File: config.mk
export PLATFORM = asap7
export DESIGN_NAME = regfile_write_arbiter
export DESIGN_NICKNAME = d
export VERILOG_FILES = /design/src/rtl/regfile_arb_pkg.sv /design/src/rtl/regfile_write_arbiter_rr_arb2.sv /design/src/rtl/regfile_write_arbiter.sv
export SDC_FILE = /design/constraint.sdc
export NUM_CORES = 1
export LEC_CHECK = 0
export BUFFER_PORTS_ARGS = -buffer_cell BUFx4_ASAP7_75t_R
export CAP_MARGIN = 15
export CORE_MARGIN = 1
export CORE_UTILIZATION = 39
export CORNER = TC
export DETAILED_ROUTE_END_ITERATION = 7
export GPL_TIMING_DRIVEN = 0
export PLACE_DENSITY = 0.69
export SLEW_MARGIN = 25
export SYNTH_ARGS = -nofsm -noshare
export SYNTH_HDL_FRONTEND = slang
export SYNTH_SLANG_ARGS = --single-unit
export TNS_END_PERCENT = 5
File: constraint.sdc
# times in ps, capacitances in fF
create_clock -name clk -period 300 [get_ports clk]
set_input_delay 45 -clock clk [delete_from_list [all_inputs] [get_ports clk]]
set_output_delay 45 -clock clk [all_outputs]
set_load 1 [all_outputs]
File: src/rtl/regfile_arb_pkg.sv
// ---------------------------------------------------------------------------
// regfile_arb_pkg
// Shared definitions for the register-file write-port arbiter.
//   - arb_state_t : arbiter ownership state (idle, owned by req0, owned by req1)
//   - DEF_*       : default widths and burst limit used by the top level
//   - REQ0 / REQ1 : requester index constants (0 = ALU writeback, 1 = load)
// ---------------------------------------------------------------------------
package regfile_arb_pkg;

   localparam int DEF_DATA_W    = 8;
   localparam int DEF_ADDR_W    = 3;
   localparam int DEF_BURST_MAX = 4;

   localparam logic REQ0 = 1'b0;
   localparam logic REQ1 = 1'b1;

   typedef enum logic [1:0] {
      ARB_IDLE = 2'd0,
      ARB_OWN0 = 2'd1,
      ARB_OWN1 = 2'd2
   } arb_state_t;

endpackage

File: src/rtl/regfile_write_arbiter_rr_arb2.sv
// ---------------------------------------------------------------------------
// rr_arb2
// Combinational two-way round-robin picker with an owner override.
// Ports:
//   i_valid      [1:0] request present per requester
//   i_last_grant       index of the requester granted most recently
//   i_own_en           a locked owner currently holds the port
//   i_own_idx          index of that owner
//   o_grant      [1:0] one-hot grant (all zero when nothing is valid)
// ---------------------------------------------------------------------------
module rr_arb2
   import regfile_arb_pkg::*;
(
   input  logic [1:0] i_valid,
   input  logic       i_last_grant,
   input  logic       i_own_en,
   input  logic       i_own_idx,
   output logic [1:0] o_grant
);

   // An owner that is still requesting wins outright. An owner that has
   // dropped valid is ignored, so the choice falls back to plain
   // round-robin: with both valid, the one not granted last time wins.
   always_comb begin
      o_grant = 2'b00;
      if (i_own_en && i_valid[i_own_idx]) begin
         o_grant = (i_own_idx == REQ1) ? 2'b10 : 2'b01;
      end else if (i_valid == 2'b11) begin
         o_grant = (i_last_grant == REQ1) ? 2'b01 : 2'b10;
      end else begin
         o_grant = i_valid;
      end
   end

endmodule

File: src/rtl/regfile_write_arbiter.sv
// ---------------------------------------------------------------------------
// regfile_write_arbiter
// Shares the register file's single write port between requester 0 (ALU
// writeback) and requester 1 (load writeback). Round-robin fairness with an
// optional lock that keeps the port for up to BURST_MAX consecutive grants.
// The accepted write is registered and presented as a one-cycle RegWrite
// pulse with Write_Reg_Num / Write_Data on the cycle after the handshake.
// Ports:
//   clk, Reset (async, active high)
//   reqN_valid / reqN_lock / reqN_addr / reqN_data   requester inputs
//   reqN_ready                                       combinational grant
//   RegWrite / Write_Reg_Num / Write_Data            register file write
// Build option:
//   REGFILE_ARB_ZERO_REG_EN - writes to register 0 are accepted and
//   arbitrated but never strobe RegWrite.
// ---------------------------------------------------------------------------
module regfile_write_arbiter
   import regfile_arb_pkg::*;
#(
   parameter int DATA_W    = DEF_DATA_W,
   parameter int ADDR_W    = DEF_ADDR_W,
   parameter int BURST_MAX = DEF_BURST_MAX
)(
   input  logic              clk,
   input  logic              Reset,
   input  logic              req0_valid,
   input  logic              req0_lock,
   input  logic [ADDR_W-1:0] req0_addr,
   input  logic [DATA_W-1:0] req0_data,
   input  logic              req1_valid,
   input  logic              req1_lock,
   input  logic [ADDR_W-1:0] req1_addr,
   input  logic [DATA_W-1:0] req1_data,
   output logic              req0_ready,
   output logic              req1_ready,
   output logic              RegWrite,
   output logic [ADDR_W-1:0] Write_Reg_Num,
   output logic [DATA_W-1:0] Write_Data
);

   localparam int CNT_W = $clog2(BURST_MAX + 1);

   arb_state_t        r_state;
   logic              r_lastGrant;
   logic [CNT_W-1:0]  r_burstCnt;
   logic              r_regWrite;
   logic [ADDR_W-1:0] r_writeRegNum;
   logic [DATA_W-1:0] r_writeData;

   logic              w_ownEn;
   logic              w_ownIdx;
   logic [1:0]        w_grant;
   logic              w_hs;
   logic              w_hsIdx;
   logic              w_hsLock;
   logic [ADDR_W-1:0] w_hsAddr;
   logic [DATA_W-1:0] w_hsData;
   logic [CNT_W-1:0]  w_baseCnt;
   logic [CNT_W-1:0]  w_nextCnt;
   logic              w_keep;
   logic              w_doWrite;

   assign w_ownEn  = (r_state != ARB_IDLE);
   assign w_ownIdx = (r_state == ARB_OWN1);

   rr_arb2 u_pick (
      .i_valid      ({req1_valid, req0_valid}),
      .i_last_grant (r_lastGrant),
      .i_own_en     (w_ownEn),
      .i_own_idx    (w_ownIdx),
      .o_grant      (w_grant)
   );

   // Ready is suppressed while Reset is held so nothing handshakes into
   // flops that cannot capture it.
   assign req0_ready = w_grant[0] & ~Reset;
   assign req1_ready = w_grant[1] & ~Reset;

   assign w_hs     = |w_grant;
   assign w_hsIdx  = w_grant[1];
   assign w_hsLock = w_hsIdx ? req1_lock : req0_lock;
   assign w_hsAddr = w_hsIdx ? req1_addr : req0_addr;
   assign w_hsData = w_hsIdx ? req1_data : req0_data;

   // The burst continues only when the current owner is the one granted;
   // a grant to anyone else (owner dropped valid, or idle) starts at 1.
   assign w_baseCnt = (w_ownEn && (w_ownIdx == w_hsIdx)) ? r_burstCnt : '0;
   assign w_nextCnt = w_baseCnt + CNT_W'(1);
   assign w_keep    = w_hsLock && (w_nextCnt < CNT_W'(BURST_MAX));

`ifdef REGFILE_ARB_ZERO_REG_EN
   assign w_doWrite = w_hs && (w_hsAddr != '0);
`else
   assign w_doWrite = w_hs;
`endif

   // Ownership FSM, round-robin history, burst counter and the registered
   // write port. The write address/data hold when no write is emitted.
   always_ff @(posedge clk or posedge Reset) begin
      if (Reset) begin
         r_state       <= ARB_IDLE;
         r_lastGrant   <= REQ1;
         r_burstCnt    <= '0;
         r_regWrite    <= 1'b0;
         r_writeRegNum <= '0;
         r_writeData   <= '0;
      end else begin
         r_regWrite <= w_doWrite;
         if (w_doWrite) begin
            r_writeRegNum <= w_hsAddr;
            r_writeData   <= w_hsData;
         end
         if (w_hs) begin
            r_lastGrant <= w_hsIdx;
            if (w_keep) begin
               r_state    <= w_hsIdx ? ARB_OWN1 : ARB_OWN0;
               r_burstCnt <= w_nextCnt;
            end else begin
               r_state    <= ARB_IDLE;
               r_burstCnt <= '0;
            end
         end else begin
            r_state    <= ARB_IDLE;
            r_burstCnt <= '0;
         end
      end
   end

   assign RegWrite      = r_regWrite;
   assign Write_Reg_Num = r_writeRegNum;
   assign Write_Data    = r_writeData;

endmodule

After elaboration in Yosys (flattened, before gate mapping) --
Index checks and enable logic that the tools add are counted.
Word-level totals: input bits 28, memories kept 0, memory bits (read-only) 0, logic and storage cells 35, RAM bits 0, register bits 18, bits in latches 0, output and inout port bits 14
Cells by class: $add $sub $neg 1, reduce and logical (&&, ||, !) cells 5, shifts and indexed selects 0, magnitude comparators 2, multiply operators 0, div/mod/pow operators 0, multiplexer cells 15, equality and inequality tests 3, bitwise logic cells 3
Operator list (count):
- $mux W2 | 7
- $mux W3 | 4
- $mux W8 | 1
- $eq A2 B2 Y1 const B | 2
- $add A3 B1 Y3 const B | 1
- $logic_and A1 B1 Y1 | 3
- $lt A3 B3 Y1 const B | 1
- $mux W1 | 3
- $and A1 B1 Y1 | 2
- $lt A1 B2 Y1 const B | 1
- $reduce_bool A2 Y1 | 1
- $reduce_or A2 Y1 | 1
- $eq A1 B1 Y1 | 1
- $not A1 Y1 | 1

Logic depth before layout (Yosys ltp) --
Gate-level depths: netlist (run 1).
depth in word-level cells 13, gate-level depth with buffers 5, gate-level depth less buffers 4

By module --
From an unflattened synthesis (run 1), not the netlist that was laid out.
Second synthesis, totals: cell total of the unflattened synthesis 109, area, all modules 14.857 µm²
By module, submodules not included:
- regfile_write_arbiter | area each 14.405 µm², seq. area each 6.444 µm², cells an instance 104, times used 1
- rr_arb2 | area each 0.452 µm², seq. area each 0.000 µm², cells an instance 5, times used 1

Least setup slack after synthesis (run 1) --
OpenSTA, ideal clock, no wires.
path type register to output, start register r_state[0], end output port req0_ready, arrival 181.9 ps, slack 73.1 ps, required time 255.0 ps, buffers on the path 1, cell stages (with the launch flop) 6, path through DFFASRHQNx1 -> NAND2x2 -> AOI21x1 -> BUFx6f -> OR3x1 -> INVx1
Between the ends: cells in the longest elaborated chain, start to end 6, elaborated cells on any way between the ends 8, classes of those cells eq/ne (1); mux (4); bitwise (1); reduce/logical (2)
Ends and longest elaborated chain:
- start: declaration | RTL line regfile_write_arbiter.sv:43 | arb_state_t r_state;
- start signal: assignment | RTL line regfile_write_arbiter.sv:116 | r_state <= w_hsIdx ? ARB_OWN1 : ARB_OWN0;
- $eq A2 B2 Y1 | RTL line regfile_write_arbiter.sv:64 | assign w_ownIdx = (r_state == ARB_OWN1);
- $mux W1 (not written as such) (2 in a row) | RTL line regfile_write_arbiter_rr_arb2.sv:26 | if (i_own_en && i_valid[i_own_idx]) begin
- $logic_and A1 B1 Y1 | RTL line regfile_write_arbiter_rr_arb2.sv:26
- $mux W2 * | RTL line regfile_write_arbiter_rr_arb2.sv:26
- $and A1 B1 Y1 * | RTL line regfile_write_arbiter.sv:76 | assign req0_ready = w_grant[0] & ~Reset;
- end: declaration | RTL line regfile_write_arbiter.sv:34 | output logic req0_ready,
Every way passes the cells marked *; elsewhere a longest branch is shown, timed or not. The select of a mux whose other input is x is not followed.

Worst setup path after layout (run 1) --
Same ends and word-level chain as after synthesis.

==> results_dict.tcl, run 1 <==
set metrics [dict create \
    regArea_um2 6.44 \
    hp-class "primary input to register" \
    drt_iter0_markers 16 \
    max_cap_viol_count 0 \
    maxSlewHeadroom_pct 53.2 \
    drv_slew 0 \
    place_inst 193 \
    via_count 1105 \
    grt_pass1_vias 1034 \
    die_width_um 7.83 \
    cts.path.max_buffers 2 \
    netlist_top_cells_area "DFFASRHQNx1, OA211x2, OR3x1" \
    cts_tree "built" \
    synth_top_cell_area_share_pct 48.7 \
    firstDrtPassIters 2 \
    final_nets 190 \
    synthToLayoutAreaGrowth_pct 53.5 \
    reg2reg_setup_slack_ps 54 \
    utilization_pct 62.0 \
    htree_levels 1 \
    wire_per_inst_um 1.44 \
    async_flop_share_pct 100 \
    ys_ff_latch 17 \
    post-synth-top-count-cell "INVx1" \
    fp.dieArea_um2 61.2 \
    core_um2 32.8 \
    synth.distinct_cells 21 \
    cpMaxStageDelayCell "DFFASRHQNx1" \
    fmax_mhz 3430 \
    synth_top_cells_by_count "INVx1, DFFASRHQNx1, OA211x2, OR3x1, NAND2x1" \
    cp_max_fo 3 \
    wl_um 293 \
    syn_area_um2 13.2 \
    dp_hpwl_um 224 \
    worst_pin_slew_ps 150 \
    clk_latency_ps 45 \
    period_minus_slack_ps 292 \
    finalPower_mw 0.172 \
    fin_cells 203 \
    status "finished, final reports clean" \
    swShare_pct 28.5 \
    cts-buffers-inserted 3 \
    io_buffers 41 \
    clkPwrFrac_pct 26.5 \
    path_clk_slew_ps 31 \
    avgSynthCellArea_um2 0.141 \
    irDropWorstVdd_v 0.00504 \
    skew_ps 3.99 \
    ios 42 \
    ys_seq_area_share_pct 48.7 \
    worstSetupStartpointType "register" \
    seq_power_share_pct 40.2 \
    grt_overflow 0 \
    rows 21 \
    multiInputGateArea_um2 5.48 \
    power_leakage_nw 14.8 \
    synth_flop_cell "DFFASRHQNx1" \
    combPwrFrac_pct 33.3 \
    post-route-drc-count 0 \
    cts_hold_buf 0 \
    layout-drive-gt1-share_pct 46.6 \
    diodes 0 \
    ctsRootBufferMaster "BUFx2" \
    clkSinkCount 17 \
    track_usage_pct 6.18 \
    fin_crit_sh_pct 97.3 \
    power.internal_mw 0.123 \
    grt_pass1_wl_um 465 \
    cp_slowest_stage_delay_ps 77 \
    critPathArrivalTime_ps 247 \
    fillers 183 \
    ys_warn_count 1 \
    vias_per_cell 5.44 \
    worstPathRequired_ps 255 \
    setup.worst_path.class "register to output pin" \
    hold_ws_ps 17.2 \
    yosysTopAreaCell "DFFASRHQNx1" \
    syn_inst 94 \
    place_congestion 0.493 \
    die_height_um 7.83 \
    hold_viol 0 \
    power_density_nw_per_um2 8490 \
    p_sw_mw 0.0491 \
    start_util_pct 40.4 \
    setup_viol 0 \
    antenna_left 0 \
    cp_cell_sequence "NAND2x2, AOI21x1, BUFx6f, OR3x1, INVx1, BUFx4f" \
    grt_max_degree 18 \
    cp-end-kind "output pin" \
    rsz0062_at_grt "true" \
]
[path summary, 6_finish.rpt]
check	from	end	cells past startpoint
max reg2reg	r_state[0]	Write_Data[0]	6
min reg2reg	r_lastGrant	r_lastGrant	1
max	r_state[0]	req0_ready	6
max in group asynchronous	Reset	r_lastGrant	2
min in group asynchronous	Reset	Write_Reg_Num[0]	2
min	req0_lock	r_state[0]	2
[cells by family (layout without fill, tap and decap cells)]
| kind of cell | Yosys count | count (layout) | share of synthesized area [%] |
|---|---|---|---|
| AOI/OAI and AO/OA | 20 | 20 | 17.7 |
| buffers and inverters | 22 | 73 | 9.58 |
| DFF | 17 | 17 | 48.7 |
| other | 1 | 17 | 0.330 |
| and+or+nand+nor | 34 | 34 | 23.7 |
[power groups by stage]
| stage | clock network [mW] | logic (mW) | registers, mW |
|---|---|---|---|
| finish | 0.0456 | 0.0575 | 0.0694 |
| global route | 0.0488 | 0.0601 | 0.0700 |
| CTS | 0.0465 | 0.0554 | 0.0694 |
| detailed placement | 0 | 0.0540 | 0.0711 |
| global placement | 0 | 0.0536 | 0.0709 |
| floorplan | 0 | 0.0297 | 0.0704 |
[state kept, by name, summed over array words and instances, names as in the netlist]
signal	flops
Write_Data	8
Write_Reg_Num	3
r_burstCnt	2
r_state	2
RegWrite	1
r_lastGrant	1
[layout make-up]
cell class | instances | area share (%)
Tie cell | 17 | 3.66
Multi-Input combinational cell | 54 | 27.0
Tap cell | 42 | 6.03
Sequential cell | 17 | 31.7
Buffer | 4 | 2.37
Timing Repair Buffer | 47 | 23.3
Inverter | 18 | 3.87
Clock buffer | 4 | 2.08
[routing by layer]
metal,routed length (µm),global-route usage (%),vias to the layer above
M5,18,2.88,0
M1,-,-,425
M2,110,13.8,588
M3,125,10.5,72
M4,39,3.68,20
M7,0,0,-
M6,0,0,0
[cell usage in the layout, fill, tap and decap left out, drive strengths merged]
master and count:
AND2 2, AND3 1, AO21 2, AOI21 3, BUF 55, DFFASRHQN 17
INV 18, NAND2 12, NOR2 4, NOR3 1, OA21 1, OA211 12
OA22 1, OA222 1, OR2 2, OR3 12, TIEHI 17
[metrics by stage]
step           TNS (ps)  setup WS, ps  instance area (µm²)
2_1_floorplan         0          73.1                 13.9
3_3_place_gp          0          41.4                 19.3
3_5_place_dp          0          39.4                 19.3
4_1_cts               0         0.976                 19.9
5_1_grt          -0.167        -0.167                 20.3
6_report              0          8.21                 20.3
[critical path, delay by kind of cell (launching register included)]
family | cells | cell delay (ps)
flops | 1 | 77
compound gates | 1 | 20
simple gates | 2 | 52
buf+inv | 3 | 51
[repair_timing]
action,in CTS,in global routing
resized for setup,0,2
setup buffers,2,4
pin swaps,1,3
endpoints found under the setup margin,2,2
(Power assumes the default switching activity.)
==> run 2: changes to the inputs <==
--- a/config.mk
+++ b/config.mk
@@ -8,11 +8,12 @@
 export BUFFER_PORTS_ARGS = -buffer_cell BUFx4_ASAP7_75t_R
 export CAP_MARGIN = 15
 export CORE_MARGIN = 1
-export CORE_UTILIZATION = 39
+export CORE_UTILIZATION = 48
 export CORNER = TC
 export DETAILED_ROUTE_END_ITERATION = 7
+export GPL_ROUTABILITY_DRIVEN = 0
 export GPL_TIMING_DRIVEN = 0
-export PLACE_DENSITY = 0.69
+export PLACE_DENSITY = 0.81
 export SLEW_MARGIN = 25
 export SYNTH_ARGS = -nofsm -noshare
 export SYNTH_HDL_FRONTEND = slang
==> run 2 against run 1 <==
Worst setup slack worse by 0.99 ps. Die area down 14%. Count of clock-buffer cells in the layout unchanged. Register-to-register slack better by 6 ps. Cell count down 0.99%. Via count down 1.1%. Sequential power about the same. Final area up 0.29%. Largest power group unchanged.
==> results_dict.tcl, run 2 (same netlist as run 1, synthesis figures left out) <==
set metrics [dict create \
    ios 42 \
    reg2reg_setup_slack_ps 60 \
    maxSlewHeadroom_pct 54.1 \
    diodes 0 \
    fin_cells 201 \
    clkSinkCount 17 \
    cts_tree "built" \
    period_minus_slack_ps 293 \
    dp_hpwl_um 233 \
    fin_crit_sh_pct 97.6 \
    io_buffers 41 \
    post-route-drc-count 0 \
    track_usage_pct 7.08 \
    synthToLayoutAreaGrowth_pct 54.0 \
    ctsRootBufferMaster "BUFx2" \
    firstDrtPassIters 2 \
    cp-end-kind "output pin" \
    place_inst 189 \
    worstPathRequired_ps 255 \
    power_density_nw_per_um2 8480 \
    grt_pass1_vias 1142 \
    core_um2 26.6 \
    vias_per_cell 5.44 \
    hp-start "req0_lock" \
    drv_slew 0 \
    max_cap_viol_count 0 \
    setup_tns_ps 0 \
    wl_m2_um 85 \
    grt_max_degree 18 \
    setup_viol 0 \
    r2r-start "r_state[0]" \
    irDropWorstVdd_v 0.00620 \
    m4_length_um 30 \
    rows 19 \
    cp_max_fo 5 \
    hp-class "primary input to register" \
    layout_common_cells "BUFx4, INVx1, DFFASRHQNx1, TIEHIx1" \
    critPathArrivalTime_ps 248 \
    grt_pass1_wl_um 461 \
    cts.path.max_buffers 2 \
    path_clk_slew_ps 31 \
    min_to "r_state[0]" \
    via_count 1093 \
    layout_commonest_cell "BUFx4" \
    grt_overflow 0 \
    hold_viol 0 \
    status "finished, final reports clean" \
    drt_iter0_markers 11 \
    cts-buffers-inserted 3 \
    reg2reg_depth 6 \
    layout-drive-gt1-share_pct 47.2 \
    skew_ps 4.12 \
    worst_pin_slew_ps 147 \
    die_width_um 7.25 \
    rsz0062_at_grt "true" \
    fmax_mhz 3420 \
    wl_um 287 \
    antenna_left 0 \
    r2r_end "Write_Data[3]" \
    htree_levels 1 \
    power_leakage_nw 15.1 \
    min_delay_path_depth 2 \
    finalPower_mw 0.173 \
    setup.worst_path.class "register to output pin" \
    finalWorstSetupSlack_ps 7.22 \
    start_util_pct 49.8 \
    largest_reg_flops 8 \
    final_nets 192 \
    wl_m3_um 143 \
    wire_per_inst_um 1.43 \
    worstSetupStartpointType "register" \
    clk_latency_ps 45 \
    utilization_pct 76.6 \
    fp.dieArea_um2 52.6 \
    cts_hold_buf 0 \
    die_height_um 7.25 \
    pre_cts_slack_ps 40.7 \
]
[run 2: cell count changes in the layout (fill, tap and decap cells not counted)]
| cell | change |
|---|---|
| BUFx3 | +2 |
[run 2: cell type report]
type                    instances  area, µm²
well taps                      38       1.11
inverters                      18      0.787
fillers                       147       6.21
multi-input cells              54       5.48
repair buffers                 49       4.91
flip-flops and latches         17       6.44
tie cells                      17      0.744
plain buffers                   4      0.481
clock buffers                   4      0.423
[run 2: repair_timing]
action,CTS,global route
setup buffers,3,5
setup endpoints to repair,2,2
gates resized for setup,0,2
pin swaps,1,3
cloned,0,0
[run 2: critical path: stages (launching register included)]
cell and delay [ps]:
DFFASRHQNx1 77, NAND2x2 24, AOI21x1 20, BUFx6f 25, OR3x1 28, INVx1 10
BUFx4f 17
[run 2: worst max path at each step]
stage / startpoint / to / depth (start not counted)
final: r_state[0] / req0_ready / 6
after global routing: r_state[0] / req0_ready / 6
after CTS: r_state[0] / req0_ready / 6
after detailed placement: r_state[0] / req0_ready / 6
after global placement: req0_valid / req1_ready / 7
after floorplan: r_state[0] / req0_ready / 5
[run 2: metal layers]
metal / GRT usage [%] / share of wire (%) / vias to the layer above
M7: 0 / 0 / -
M6: 0 / 0 / 0
M5: 5.07 / 9.4 / 0
M4: 2.84 / 10 / 34
M3: 14.0 / 50 / 82
M2: 13.2 / 30 / 548
M1: - / - / 429
[run 2: where the power goes]
group | internal [mW] | switching, mW | leakage, nW
combinational | 0.0363 | 0.0220 | 11.6
sequential | 0.0635 | 0.00592 | 3.04
clock | 0.0242 | 0.0208 | 0.512
[run 2: stage by stage]
step | hold slack [ps] | cell area [µm²]
6_report | 18.8 | 20.4
5_1_grt | 16.5 | 20.4
4_1_cts | 18.8 | 19.9
3_5_place_dp | 60.0 | 19.2
3_3_place_gp | 58.2 | 19.2
2_1_floorplan | 46.6 | 13.9
==> run 3: changes to the inputs <==
--- a/config.mk
+++ b/config.mk
@@ -7,13 +7,15 @@
 export LEC_CHECK = 0
 export BUFFER_PORTS_ARGS = -buffer_cell BUFx4_ASAP7_75t_R
 export CAP_MARGIN = 15
-export CORE_MARGIN = 1
-export CORE_UTILIZATION = 48
+export CELL_PAD_IN_SITES_DETAIL_PLACEMENT = 0
+export CELL_PAD_IN_SITES_GLOBAL_PLACEMENT = 1
+export CORE_MARGIN = 0.5
+export CORE_UTILIZATION = 37
 export CORNER = TC
 export DETAILED_ROUTE_END_ITERATION = 7
 export GPL_ROUTABILITY_DRIVEN = 0
 export GPL_TIMING_DRIVEN = 0
-export PLACE_DENSITY = 0.81
+export PLACE_DENSITY = 0.82
 export SLEW_MARGIN = 25
 export SYNTH_ARGS = -nofsm -noshare
 export SYNTH_HDL_FRONTEND = slang
==> run 3 against run 2 <==
Flip-flop and latch count did not move. Power fell by 6.4%. Worst hold slack improved by 0.068 ps. Routed wire length fell by 2.8%. Critical path depth did not move. Sequential power barely moved. Count of clock-buffer cells in the layout did not move. Worst setup slack improved by 2.4 ps. Via count fell by 0.37%. Critical endpoint is now req1_ready. Largest cell class unchanged. Largest power group unchanged.
==> results_dict.tcl, run 3 (same netlist as run 1, synthesis figures left out) <==
set metrics [dict create \
    wl_m3_um 136 \
    status "finished, final reports clean" \
    maxSlewHeadroom_pct 54.3 \
    grt_pass1_vias 1121 \
    power_leakage_nw 14.8 \
    cp-end-kind "output pin" \
    ctsRootBufferMaster "BUFx2" \
    grt_overflow 0 \
    largest_reg_flops 8 \
    layout_commonest_cell "BUFx4" \
    max_cap_viol_count 0 \
    setup.worst_path.class "register to output pin" \
    hp-class "primary input to register" \
    seq_power_share_pct 42.8 \
    crit_end "req1_ready" \
    cts.path.max_buffers 2 \
    htree_levels 1 \
    cp_slowest_stage_delay_ps 76 \
    p_sw_mw 0.0485 \
    clk_latency_ps 44 \
    period_minus_slack_ps 290 \
    setup_tns_ps 0 \
    ios 42 \
    reg2reg_depth 6 \
    fmax_mhz 3440 \
    cts_tree "built" \
    rows 22 \
    start_util_pct 37.5 \
    setup_viol 0 \
    wl_um 279 \
    cp_cell_sequence "NAND2x2, AOI21x1, NOR2x1, BUFx6f, NOR2x1, BUFx4" \
    firstDrtPassIters 2 \
    fin_crit_sh_pct 96.8 \
    irDropWorstVdd_v 0.00203 \
    cpMaxStageDelayCell "DFFASRHQNx1" \
    diodes 0 \
    die_width_um 6.98 \
    io_buffers 41 \
    layout-drive-gt1-share_pct 47.2 \
    clkSinkCount 17 \
    grt_max_degree 18 \
    cts-buffers-inserted 3 \
    place_inst 195 \
    power_density_nw_per_um2 7930 \
    fin_cells 207 \
    drt_iter0_markers 5 \
    cp_max_fo 4 \
    hp-start "req0_lock" \
    reg2reg_setup_slack_ps 57 \
    finalPower_mw 0.162 \
    track_usage_pct 7.64 \
    drv_slew 0 \
    critPathLaunch "r_state[0]" \
    worst_pin_slew_ps 146 \
    wire_per_inst_um 1.35 \
    worstSetupStartpointType "register" \
    crit_path_frequent_cell "NOR2x1" \
    vias_per_cell 5.26 \
    skew_ps 3.69 \
    via_count 1089 \
    antenna_left 0 \
    r2r_end "Write_Reg_Num[0]" \
    cts_hold_buf 0 \
    clkPwrFrac_pct 21.3 \
    die_height_um 6.98 \
    hold_viol 0 \
    synthToLayoutAreaGrowth_pct 54.2 \
    worstPathRequired_ps 255 \
    power.internal_mw 0.113 \
    core_um2 35.3 \
    m4_length_um 22 \
    post-route-drc-count 0 \
    path_clk_slew_ps 30 \
    final_nets 192 \
    wl_m2_um 113 \
    layout_common_cells "BUFx4, INVx1, DFFASRHQNx1, TIEHIx1" \
    swShare_pct 30.0 \
    fp.dieArea_um2 48.7 \
    r2r-start "r_state[0]" \
    dp_hpwl_um 210 \
    grt_pass1_wl_um 469 \
    combPwrFrac_pct 35.9 \
    critPathArrivalTime_ps 245 \
]
run 3: cell types whose count changed in the layout (fill, tap and decap cells not counted):
cell    change
BUFx10      -1
BUFx2       +1
BUFx4       +1
BUFx4f      -1
run 3: per-layer routing:
layer | vias to the layer above | track usage, % | part of all wire, %
M4 | 16 | 2.84 | 7.9
M2 | 584 | 16.2 | 41
M7 | - | 0 | 0
M1 | 429 | - | -
M6 | 0 | 0 | 0
M5 | 0 | 2.38 | 2.5
M3 | 60 | 15.9 | 49
run 3: what timing repair did:
action                     4_1_cts  5_1_grt
gates resized for setup          0        1
setup buffers                    3        5
gates cloned                     0        0
setup endpoints to repair        2        2
pin swaps                        0        3
run 3: layout make-up:
class                           count  area (µm²)
Fill cell                         218        14.9
Sequential cell                    17        6.44
Multi-Input combinational cell     54        5.48
Timing Repair Buffer               49        4.90
Tap cell                           44        1.28
Inverter                           18       0.787
Tie cell                           17       0.744
Buffer                              4       0.481
Clock buffer                        4       0.292
run 3: worst min-delay path by stage:
stage          cells past startpoint           to
6_report                           2   r_state[0]
5_1_grt                            2   r_state[0]
4_1_cts                            2   r_state[0]
3_5_place_dp                       1  r_lastGrant
3_3_place_gp                       1  r_lastGrant
2_1_floorplan                      1   r_state[0]
run 3: critical path, delay by kind of cell (launching register included):
| family | cells | cell delay (ps) |
|---|---|---|
| compound gates | 1 | 21 |
| buf+inv | 2 | 49 |
| flops | 1 | 76 |
| simple gates | 3 | 53 |
run 3: through the flow:
| stage | util (%) | cell area [µm²] | hold slack [ps] | worst slack, ps |
|---|---|---|---|---|
| 6_report | 57.9 | 20.4 | 18.8 | 9.61 |
| 2_1_floorplan | - | 13.9 | 46.6 | 73.1 |
| 5_1_grt | 57.9 | 20.4 | 17.0 | -1.38 |
| 3_3_place_gp | 55.0 | 19.4 | 58.2 | 42.2 |
| 4_1_cts | 56.6 | 20.0 | 18.4 | 1.97 |
| 3_5_place_dp | 55.0 | 19.4 | 58.9 | 40.8 |
run 3: power by group through the flow:
stage / clock (mW) / combinational [mW] / sequential [mW]
2_1_floorplan: 0 / 0.0297 / 0.0704
3_3_place_gp: 0 / 0.0536 / 0.0710
3_5_place_dp: 0 / 0.0539 / 0.0710
4_1_cts: 0.0349 / 0.0556 / 0.0694
5_1_grt: 0.0372 / 0.0609 / 0.0698
6_report: 0.0344 / 0.0581 / 0.0693
